==> config.mk <==
export PLATFORM = asap7
export DESIGN_NAME = fetch_stage
export DESIGN_NICKNAME = d
export VERILOG_FILES = /design/src/rtl/riscv_pkg.sv /design/src/rtl/fetch_pc_sel.sv /design/src/rtl/fetch_stage.sv
export SDC_FILE = /design/constraint.sdc
export NUM_CORES = 1
export LEC_CHECK = 0
export BUFFER_PORTS_ARGS = -buffer_cell BUFx4_ASAP7_75t_R
export CORE_MARGIN = 1
export CORE_UTILIZATION = 53
export CORNER = BC
export CTS_CLUSTER_SIZE = 30
export DETAILED_ROUTE_END_ITERATION = 6
export PLACE_DENSITY_LB_ADDON = 0.2
export SYNTH_ARGS = -nofsm -noshare
export SYNTH_HDL_FRONTEND = slang
export SYNTH_HIERARCHICAL = 1
export SYNTH_MINIMUM_KEEP_SIZE = 0
export SYNTH_SLANG_ARGS = --single-unit
==> constraint.sdc <==
# times in ps, capacitances in fF
create_clock -name clk -period 740 [get_ports clk]
set_clock_uncertainty 20 [all_clocks]
set_input_delay 185 -clock clk [delete_from_list [all_inputs] [get_ports clk]]
set_output_delay 185 -clock clk [all_outputs]
set_load 0.5 [all_outputs]
==> src/rtl/riscv_pkg.sv <==
// riscv_pkg
//   Shared definitions for the 3-stage RV32 pipeline: PC-source select
//   encodings, the canonical NOP, the fetch-stage state type and the base
//   opcode constants that decode switches on.
//   No ports; imported with "import riscv_pkg::*;".
package riscv_pkg;

  // PC-source select driven by control into the fetch stage.
  localparam logic [1:0] PC_REPLAY = 2'd0;
  localparam logic [1:0] PC_PLUS4  = 2'd1;
  localparam logic [1:0] PC_JALR   = 2'd2;
  localparam logic [1:0] PC_BRANCH = 2'd3;

  // addi x0,x0,0 -- what decode sees during a bubble.
  localparam logic [31:0] RV_NOP = 32'h0000_0013;

  // Fetch-stage states.
  typedef enum logic [1:0] {
    BOOT = 2'd0,
    RUN  = 2'd1,
    HOLD = 2'd2
  } fetchState_e;

  // RV32I base opcodes (inst[6:0]) used by decode.
  localparam logic [6:0] OP_LUI    = 7'b0110111;
  localparam logic [6:0] OP_AUIPC  = 7'b0010111;
  localparam logic [6:0] OP_JAL    = 7'b1101111;
  localparam logic [6:0] OP_JALR   = 7'b1100111;
  localparam logic [6:0] OP_BRANCH = 7'b1100011;
  localparam logic [6:0] OP_LOAD   = 7'b0000011;
  localparam logic [6:0] OP_STORE  = 7'b0100011;
  localparam logic [6:0] OP_IMM    = 7'b0010011;
  localparam logic [6:0] OP_REG    = 7'b0110011;
  localparam logic [6:0] OP_SYSTEM = 7'b1110011;

  // Both taken-control-transfer encodings share the upper select bit.
  function automatic logic isRedirect(input logic [1:0] pcSrc);
    return pcSrc[1];
  endfunction

endpackage

==> src/rtl/fetch_pc_sel.sv <==
// fetch_pc_sel
//   Combinational next-PC priority mux for the fetch stage.
//   Priority (highest first): branch/JAL target, JALR target with bit 0
//   cleared, stall (hold), replay (hold), sequential PC+4 (wraps mod 2^32).
// Ports:
//   pcSrc      in  2   PC-source select (riscv_pkg PC_* encodings)
//   stall      in  1   hold the current PC unless redirected
//   pcF        in  32  current fetch PC
//   brTarget   in  32  branch/JAL target
//   jalrTarget in  32  JALR target (bit 0 ignored)
//   nextPc     out 32  PC to fetch on the next edge
module fetch_pc_sel
  import riscv_pkg::*;
(
  input  logic [1:0]  pcSrc,
  input  logic        stall,
  input  logic [31:0] pcF,
  input  logic [31:0] brTarget,
  input  logic [31:0] jalrTarget,
  output logic [31:0] nextPc
);

  // Redirects beat a decode stall: the stalled instruction is on the wrong
  // path once control has resolved a taken transfer.
  always_comb begin
    nextPc = pcF;
    if (pcSrc == PC_BRANCH) begin
      nextPc = brTarget;
    end else if (pcSrc == PC_JALR) begin
      nextPc = jalrTarget & 32'hFFFF_FFFE;
    end else if (stall) begin
      nextPc = pcF;
    end else if (pcSrc == PC_REPLAY) begin
      nextPc = pcF;
    end else begin
      nextPc = pcF + 32'd4;
    end
  end

endmodule

==> src/rtl/fetch_stage.sv <==
// fetch_stage
//   Instruction-fetch stage of the 3-stage RV32 pipeline. Owns the PC,
//   drives a synchronous-read instruction memory and hands the instruction,
//   its PC and a valid bit to decode. Redirects and replays produce one NOP
//   bubble; decode stalls park the instruction in a holding register.
//
//   Optional feature macro: FETCH_PERF_CNT_EN
//     defined   -> fetch_cnt / bubble_cnt are live 32-bit wrapping counters
//     undefined -> both ports are tied to zero
//
// Ports:
//   clk          in  1   rising-edge clock
//   rst          in  1   asynchronous active-high reset
//   pc_src       in  2   0 replay, 1 PC+4, 2 JALR, 3 branch/JAL
//   stall_D      in  1   decode cannot accept the current instruction
//   br_target    in  32  branch/JAL target
//   jalr_target  in  32  JALR target
//   imem_addr    out 32  word-aligned fetch address
//   imem_re      out 1   memory read enable
//   imem_rdata   in  32  memory data, one cycle after the address
//   inst_D       out 32  instruction to decode
//   pc_D         out 32  PC of inst_D
//   valid_D      out 1   inst_D is a real instruction
//   fetch_cnt    out 32  instructions accepted by decode
//   bubble_cnt   out 32  bubble cycles seen by decode
module fetch_stage
  import riscv_pkg::*;
#(
  parameter logic [31:0] RESET_PC = 32'h0000_2000,
  parameter logic [31:0] NOP_INST = RV_NOP
) (
  input  logic        clk,
  input  logic        rst,
  input  logic [1:0]  pc_src,
  input  logic        stall_D,
  input  logic [31:0] br_target,
  input  logic [31:0] jalr_target,
  output logic [31:0] imem_addr,
  output logic        imem_re,
  input  logic [31:0] imem_rdata,
  output logic [31:0] inst_D,
  output logic [31:0] pc_D,
  output logic        valid_D,
  output logic [31:0] fetch_cnt,
  output logic [31:0] bubble_cnt
);

  fetchState_e state;
  fetchState_e stateNext;
  logic [31:0] pcF;
  logic [31:0] nextPc;
  logic        validQ;
  logic        validNext;
  logic [31:0] holdQ;
  logic        captureHold;
  logic        redirect;
  logic [1:0]  selSrc;
  logic        selStall;

  assign redirect = isRedirect(pc_src);

  // The word that arrives during BOOT or a bubble cycle is thrown away, so
  // the PC that is presented next must be fetched again: those cycles steer
  // the mux to replay unless a redirect arrives (BOOT ignores even that).
  always_comb begin
    selSrc   = pc_src;
    selStall = stall_D;
    if (state == BOOT) begin
      selSrc   = PC_REPLAY;
      selStall = 1'b0;
    end else if (!validQ && !redirect) begin
      selSrc = PC_REPLAY;
    end
  end

  fetch_pc_sel pcSel (
    .pcSrc      (selSrc),
    .stall      (selStall),
    .pcF        (pcF),
    .brTarget   (br_target),
    .jalrTarget (jalr_target),
    .nextPc     (nextPc)
  );

  assign imem_addr = {nextPc[31:2], 2'b00};

  // The memory is idle only while an instruction stays parked in HOLD; the
  // cycle that leaves HOLD already fetches the next word.
  assign imem_re = !((state == HOLD) && stall_D && !redirect);

  // Next-state logic. validQ marks whether the word arriving after the edge
  // belongs to the PC being presented; a stall entered during a bubble keeps
  // the bubble rather than parking a NOP.
  always_comb begin
    stateNext   = state;
    validNext   = validQ;
    captureHold = 1'b0;
    case (state)
      BOOT: begin
        stateNext = RUN;
        validNext = 1'b1;
      end
      RUN, HOLD: begin
        if (redirect) begin
          stateNext = RUN;
          validNext = 1'b0;
        end else if (!validQ) begin
          stateNext = RUN;
          validNext = !stall_D;
        end else if (stall_D) begin
          stateNext   = HOLD;
          validNext   = 1'b1;
          captureHold = (state == RUN);
        end else begin
          stateNext = RUN;
          validNext = (pc_src != PC_REPLAY);
        end
      end
      default: begin
        stateNext = BOOT;
        validNext = 1'b0;
      end
    endcase
  end

  always_ff @(posedge clk or posedge rst) begin
    if (rst) begin
      state  <= BOOT;
      pcF    <= RESET_PC;
      validQ <= 1'b0;
      holdQ  <= 32'd0;
    end else begin
      state  <= stateNext;
      pcF    <= nextPc;
      validQ <= validNext;
      if (captureHold) begin
        holdQ <= imem_rdata;
      end
    end
  end

  // In HOLD the memory output is no longer the parked word (the read enable
  // is dropped), so the instruction comes from holdQ, including the release
  // cycle in which decode finally takes it.
  always_comb begin
    inst_D = imem_rdata;
    if (!validQ) begin
      inst_D = NOP_INST;
    end else if (state == HOLD) begin
      inst_D = holdQ;
    end
  end

  assign pc_D    = pcF;
  assign valid_D = validQ;

`ifdef FETCH_PERF_CNT_EN
  logic [31:0] fetchCnt;
  logic [31:0] bubbleCnt;

  // Accepted instructions and post-boot bubbles, both free-running.
  always_ff @(posedge clk or posedge rst) begin
    if (rst) begin
      fetchCnt  <= 32'd0;
      bubbleCnt <= 32'd0;
    end else begin
      if (validQ && !stall_D) begin
        fetchCnt <= fetchCnt + 32'd1;
      end
      if (!validQ && (state != BOOT)) begin
        bubbleCnt <= bubbleCnt + 32'd1;
      end
    end
  end

  assign fetch_cnt  = fetchCnt;
  assign bubble_cnt = bubbleCnt;
`else
  assign fetch_cnt  = 32'd0;
  assign bubble_cnt = 32'd0;
`endif

endmodule

==> results of run 1 <==
==> layout make-up <==
cell class	count	area, um2	area share
multi-input cells	327	34.3	0.371
flip-flops and latches	67	25.4	0.275
repair buffers	197	20.1	0.217
tie cells	133	5.82	0.0630
inverters	60	2.65	0.0287
well taps	84	2.45	0.0265
clock buffers	14	1.65	0.0178
clock inverters	1	0.0729	0.000789
==> layer usage <==
layer,vias up,wire (um),global-route usage
M7,-,0,0
M6,0,0,0
M5,0,120,0.0482
M4,154,264,0.0709
M3,474,723,0.199
M2,2867,496,0.210
M1,2114,-,-
==> state kept, by name (all words and copies together) (netlist names) <==
signal	flops
holdQ	32
pc_D	32
state	2
valid_D	1
==> layout by cell type (no fill, tap or decap), drive strengths merged, types with 2 or more instances in the layout <==
cell type  count
NOR2           3
OR3            3
AOI21         20
AND2          26
AND4          13
DFFASRHQN     67
BUF          211
AND3          21
XOR2           7
NAND2         86
TIEHI         67
MAJ            2
INV           61
AO21          29
XNOR2         21
AND5           7
TIELO         66
OA211         50
OA21          33
==> worst max path at each step <==
stage | cells past startpoint | end | slack, ps
floorplan | 8 | imem_addr[29] | 191
global route | 8 | imem_addr[25] | 94
global placement | 8 | imem_addr[25] | 104
detailed placement | 8 | imem_addr[25] | 105
finish | 8 | imem_addr[25] | 103
CTS | 8 | imem_addr[25] | 104
==> stage by stage <==
stage / total power [mW] / setup WS [ps]
floorplan: 0.436 / 191
global placement: 0.531 / 104
detailed placement: 0.535 / 105
CTS: 0.635 / 104
global route: 0.655 / 94.0
finish: 0.633 / 103
==> power breakdown <==
part / internal [mW] / switching (mW) / leakage, nW / total [mW]
Sequential: 0.199 / 0.0335 / 8.11 / 0.233
Combinational: 0.183 / 0.117 / 42.2 / 0.300
Clock: 0.0542 / 0.0467 / 1.35 / 0.101
Total: 0.436 / 0.197 / 51.7 / 0.633
==> tightest hold or removal path, cell delays in order (launching register included) <==
cell and delay [ps]:
DFFASRHQNx1 40, INVx1 7, AO21x1 14
==> logic make-up (layout without fill, tap and decap cells) <==
kind of cell	count (synthesis)	in the layout
and+or+nand+nor	161	161
other	2	133
adders and majority gates	2	2
AOI/OAI and AO/OA	136	136
DFF	67	67
buffers and inverters	159	272
xor gates and xnor gates	28	28
==> metrics.md, run 1 <==
| Metric | Value |
|---|---|
| Outcome | `finished, final reports clean` |
| Gates resized, CTS repair | `0` |
| Simple-gate share of the synthesized area | `0.210` |
| Power density cells | `6850 nW/um2` |
| Root buf cell | `BUFx4` |
| Area Overhead vs Synth | `30.8%` |
| Worst Hold End | `pc_D[0]$_DFF_PP0_` |
| Post-detailed-route via-to-cell ratio | `6.35` |
| Vias in the first global route | `5401` |
| TNS Setup | `0 ps` |
| Wirelength per Cell | `1.82 um` |
| DRT antenna net count | `0` |
| Crit Reg-Reg Startpoint | `valid_D$_DFF_PP0_` |
| Core ar. | `130 um2` |
| Commonest cells post-synth | `BUFx2, NAND2x1, DFFASRHQNx1, INVx1, OA211x2` |
| Fmax achieved | `1.57 GHz` |
| Crit Path Class | `in2out` |
| Global route total overflow | `0` |
| Die ar. | `183 um2` |
| Post-CTS Setup Repair Bufs | `0` |
| Hold Path Class | `reg2reg` |
| Worst skew pair latency | `46 ps` |
| # setup viols final | `0` |
| Post-route design area | `92.4 um2` |
| Crit path DAT | `432 ps` |
| CTS tree | `done` |
| Synthesized instance count | `555` |
| Worst slew pin tran | `238 ps` |
| Slew HR | `0.255` |
| Post-synthesis xor/xnor area fraction | `0.0642` |
| Dominant cells by area after synthesis | `DFFASRHQNx1, NAND2x1, BUFx2, OA211x2, OA21x2` |
| CP max-delay cell | `AND2x2` |
| Reg-to-reg critical path endpoint | `pc_D[23]$_DFF_PP0_` |
| Mapped Area | `70.7 um2` |
| CP Capture Type | `primary output` |
| Post-synth top area cell | `DFFASRHQNx1` |
| Register area share after synthesis | `0.359` |
| CTS Buf Count | `9` |
| Placed cell count | `868` |
| YS warnings | `33` |
| #FFs+latches synth | `67` |
| I/O pin total | `263` |
| Ys async rst share | `1.00` |
| WHS Path Cells | `2` |
| Share of cells above drive strength 1 | `0.454` |
| Site Rows | `42` |
| Crit share post-route | `0.861` |
| Chip height | `13.5 um` |
| Worst path most repeated cell | `BUFx4` |
| CP cell instances | `BUFx4 > AND2x2 > OR2x4 > AND5x2 > AND5x1 > XNOR2x2 > AOI21x1 > BUFx4` |
| Final HPWL DP | `1.23 mm` |
| Chip width | `13.5 um` |
| Gr usage total | `0.106` |
| Max cap viols | `0` |
| Final hold violation count | `0` |
| Post-synth top area share | `0.359` |
| DRT Pass-1 Iters | `3` |
| Placed cell areas | `90.7 um2` |
| Main combinational cell family by area after synthesis | `simple AND/OR/NAND/NOR gates` |
| VDD IR-drop max | `2.01 mV` |
| Unrepaired setup endpoints after global routing | `no` |
| Largest net degree at the start of global routing | `68` |
| Fin crit period | `637 ps` |
| Via count | `5609` |
| DRT iter0 DRCs | `102` |
| Worst Path Max Fanout | `37` |
| Hold buffers post-CTS | `0` |
| Crit-path leading delay family | `simple AND/OR/NAND/NOR gates` |
| Reg2reg path depth | `7` |
| Fin util | `0.708` |
| Worst path buffer plus inverter count | `2` |
| H-tree levels | `3` |
| Synth Area per Inst | `0.127 um2` |
| Final GP Congestion | `0.547` |
| DRC violations left | `0` |
| First-pass GRT wire length | `2.52 mm` |
| Clock buffer depth | `2` |
| Hold wc startpoint | `pc_D[0]$_DFF_PP0_` |
| Reg clk slew, reported paths | `15 ps` |
| Worst Setup SP | `pc_src[1]` |
| Leak pwr | `51.7 nW` |
| FILL cells | `748` |
| Synth Flop Type | `DFFASRHQNx1` |
| CTS sink cnt | `67` |
| Reg2reg setup slack | `385 ps` |
| Worst Setup Start Kind | `primary input` |
| Non-Filler Instances | `883` |
| Starting Density | `0.542` |
| Port Buf Inserts | `195` |
| Hold Slack | `28.2 ps` |
| Pins over their slew limit | `0` |
| Total wire length | `1.60 mm` |
| Area fraction in compound gates after synthesis | `0.207` |
| Diode count | `0` |
| Nets | `896` |
| Adder-cell share of the synthesized area | `0.00371` |
| Yosys cell types | `34` |
| CP peak stage delay | `47 ps` |
| CP required | `535 ps` |
Power figures use the tool's default switching activity.
==> run 2, diff against run 1 <==
ABC_AREA = 1   (was default)
CORE_UTILIZATION = 55   (was 53)
==> run 2 against run 1 <==
Sequential share of layout area decreased by 3.8 points. Core utilization is 0.21 points higher. First-iteration DRC count increased by 34%. Sequential power about the same. Register-to-register slack lost 26 ps. Combinational power rose by 42%. Critical endpoint is now imem_addr[18]. Largest cell class unchanged. Largest power group unchanged.
==> metrics.md, run 2 <==
| Metric | Value |
|---|---|
| #FFs+latches synth | `67` |
| DR WL M4 | `223 um` |
| Gr usage total | `0.117` |
| Crit path DAT | `458 ps` |
| Crit-path leading delay family | `simple AND/OR/NAND/NOR gates` |
| Worst path buffer plus inverter count | `3` |
| H-tree levels | `3` |
| Final HPWL DP | `1.59 mm` |
| Hold wc startpoint | `pc_D[1]$_DFF_PP0_` |
| Root buf cell | `BUFx4` |
| Chip height | `14.5 um` |
| Mapped Area | `85.6 um2` |
| Synth Flop Type | `DFFASRHQNx1` |
| Most common cell after layout, fill and taps aside | `BUFx4` |
| Outcome | `finished, final reports clean` |
| Final hold violation count | `0` |
| WL M3 | `976 um` |
| DRT antenna net count | `0` |
| Core ar. | `151 um2` |
| Crit share post-route | `0.897` |
| Synthesized instance count | `657` |
| Wirelength per Cell | `2.02 um` |
| Worst path most repeated cell | `BUFx4` |
| I/O pin total | `263` |
| Total wire length | `2.00 mm` |
| Fmax achieved | `1.51 GHz` |
| WL M2 | `672 um` |
| Clock buffer depth | `2` |
| Post-synth top area share | `0.297` |
| Worst skew pair latency | `47 ps` |
| Port Buf Inserts | `195` |
| Multi-input logic area | `47.0 um2` |
| Reg clk slew, reported paths | `17 ps` |
| TNS Setup | `0 ps` |
| Vias in the first global route | `6382` |
| Crit Reg-Reg Startpoint | `valid_D$_DFF_PP0_` |
| Share of cells above drive strength 1 | `0.337` |
| YS warnings | `33` |
| CP peak stage delay | `51 ps` |
| Register area share after synthesis | `0.297` |
| CP max-delay cell | `AOI21x1` |
| Largest net degree at the start of global routing | `68` |
| Slew HR | `0.232` |
| VDD IR-drop max | `1.81 mV` |
| Fin crit period | `663 ps` |
| Most frequent cells in the layout | `BUFx4, INVx1, OAI21x1, DFFASRHQNx1, TIEHIx1` |
| CTS sink cnt | `67` |
| Register area | `25.4 um2` |
| CP Capture Type | `primary output` |
| Count leader, synth | `INVx1` |
| Crit Path Class | `in2out` |
| Yosys cell types | `43` |
| Power density cells | `7150 nW/um2` |
| Post-detailed-route via-to-cell ratio | `6.60` |
| First-pass GRT wire length | `3.14 mm` |
| Starting Density | `0.567` |
| Worst Path Max Fanout | `28` |
| DRT Pass-1 Iters | `4` |
| Final GP Congestion | `0.587` |
| Leak pwr | `54.6 nW` |
| Site Rows | `45` |
| Hold buffers post-CTS | `0` |
| Post-CTS Setup Repair Bufs | `0` |
| Pins over their slew limit | `0` |
| Die ar. | `210 um2` |
| CP cell instances | `BUFx4 > AND2x2 > INVx3 > AOI21x1 > AND2x4 > NAND3x2 > NOR2x2 > NAND2x1 > XOR2x2 > OAI21x1 > BUFx4` |
| Post-synth top area cell | `DFFASRHQNx1` |
| Worst Setup SP | `pc_src[1]` |
| Worst slew pin tran | `246 ps` |
| Hold Path Class | `reg2reg` |
| Area Overhead vs Synth | `25.2%` |
| CTS Buf Count | `9` |
| Worst Setup Start Kind | `primary input` |
| Nets | `996` |
| Dominant cells by area after synthesis | `DFFASRHQNx1, OAI21x1, NAND3x1, BUFx2, NAND2x2` |
| Gates resized, CTS repair | `0` |
| DRT iter0 DRCs | `137` |
| Global route total overflow | `0` |
| DRC violations left | `0` |
| CTS tree | `done` |
| Via count | `6532` |
| Synth Area per Inst | `0.130 um2` |
| Hold Slack | `27.2 ps` |
| # setup viols final | `0` |
| Commonest cells post-synth | `INVx1, OAI21x1, BUFx2, DFFASRHQNx1, NAND3x1` |
| Unrepaired setup endpoints after global routing | `no` |
| Max cap viols | `0` |
| FILL cells | `805` |
| Chip width | `14.5 um` |
| CP required | `535 ps` |
| Diode count | `0` |
| Ys async rst share | `1.00` |
## run 2: cell count changes in the layout (fill, tap and decap cells not counted), moves of 11 or more
| cell | change |
|---|---|
| OA211x2 | -49 |
| OA21x2 | -29 |
| NOR2x1 | +12 |
| NAND2x1 | -48 |
| AO22x1 | +12 |
| AOI21x1 | +20 |
| AOI22x1 | +11 |
| NAND2x2 | +33 |
| XNOR2x2 | -14 |
| NAND3x1 | +41 |
| INVx1 | +34 |
| AO21x1 | -13 |
| OAI21x1 | +89 |
## run 2: layout make-up
cell class / instances / share of cell area
clock buffer: 13 / 0.0143
clock inverter: 3 / 0.00218
inverter: 100 / 0.0432
multi-input combinational: 388 / 0.438
sequential: 67 / 0.237
tap: 90 / 0.0245
tie: 133 / 0.0543
timing repair buffer: 196 / 0.186
## run 2: cell families (layout without fill, tap and decap cells)
group,after synthesis,in the layout,share of synthesized area
buf+inv,200,312,0.154
simple gates,193,193,0.275
compound gates,181,181,0.248
flops,67,67,0.297
xor+xnor,13,13,0.0245
other cells,2,133,0.00102
fa+ha+maj,1,1,0.00153
## run 2: worst reg2reg max path, stage by stage (launching register included)
cell	delay, ps
DFFASRHQNx1	73
INVx3	62
OA211x2	54
INVx3	14
AOI21x1	41
AND2x4	32
NAND3x2	14
NOR2x2	16
NAND2x1	10
XOR2x2	21
OAI21x1	11
## run 2: final timing paths
| path | endpoint | slack [ps] | cells past startpoint |
|---|---|---|---|
| max in group asynchronous | pc_D[13]$_DFF_PP1_ | 456 | 2 |
| min in group asynchronous | holdQ[23]$_DFFE_PP0P_ | 168 | 2 |
| worst min register to register | pc_D[1]$_DFF_PP0_ | 27 | 2 |
| worst min-delay path | pc_D[1]$_DFF_PP0_ | 27 | 2 |
| worst max register to register | pc_D[18]$_DFF_PP0_ | 359 | 10 |
| worst max-delay path | imem_addr[18] | 77 | 11 |
## run 2: metrics by stage
stage	worst slack [ps]	util	total power [mW]	cell area (um2)	instances
floorplan	195	-	0.550	91.4	788
global placement	81.6	0.699	0.660	105	974
detailed placement	81.3	0.699	0.667	105	974
CTS	80.9	0.711	0.769	107	990
finish	76.5	0.711	0.767	107	990
global route	70.8	0.711	0.794	107	990
## run 2: where the power goes
group / total [mW] / switching [mW] / internal [mW]
combinational: 0.427 / 0.228 / 0.199
clock: 0.104 / 0.0509 / 0.0527
sequential: 0.236 / 0.0363 / 0.200
total: 0.767 / 0.316 / 0.451
## run 2: routing by layer
layer | track usage | up-vias | part of all wire
M1 | - | 2420 | -
M2 | 0.239 | 3474 | 0.34
M5 | 0.0485 | 0 | 0.063
M3 | 0.241 | 477 | 0.49
M7 | 0 | - | 0
M4 | 0.0428 | 161 | 0.11
M6 | 0 | 0 | 0
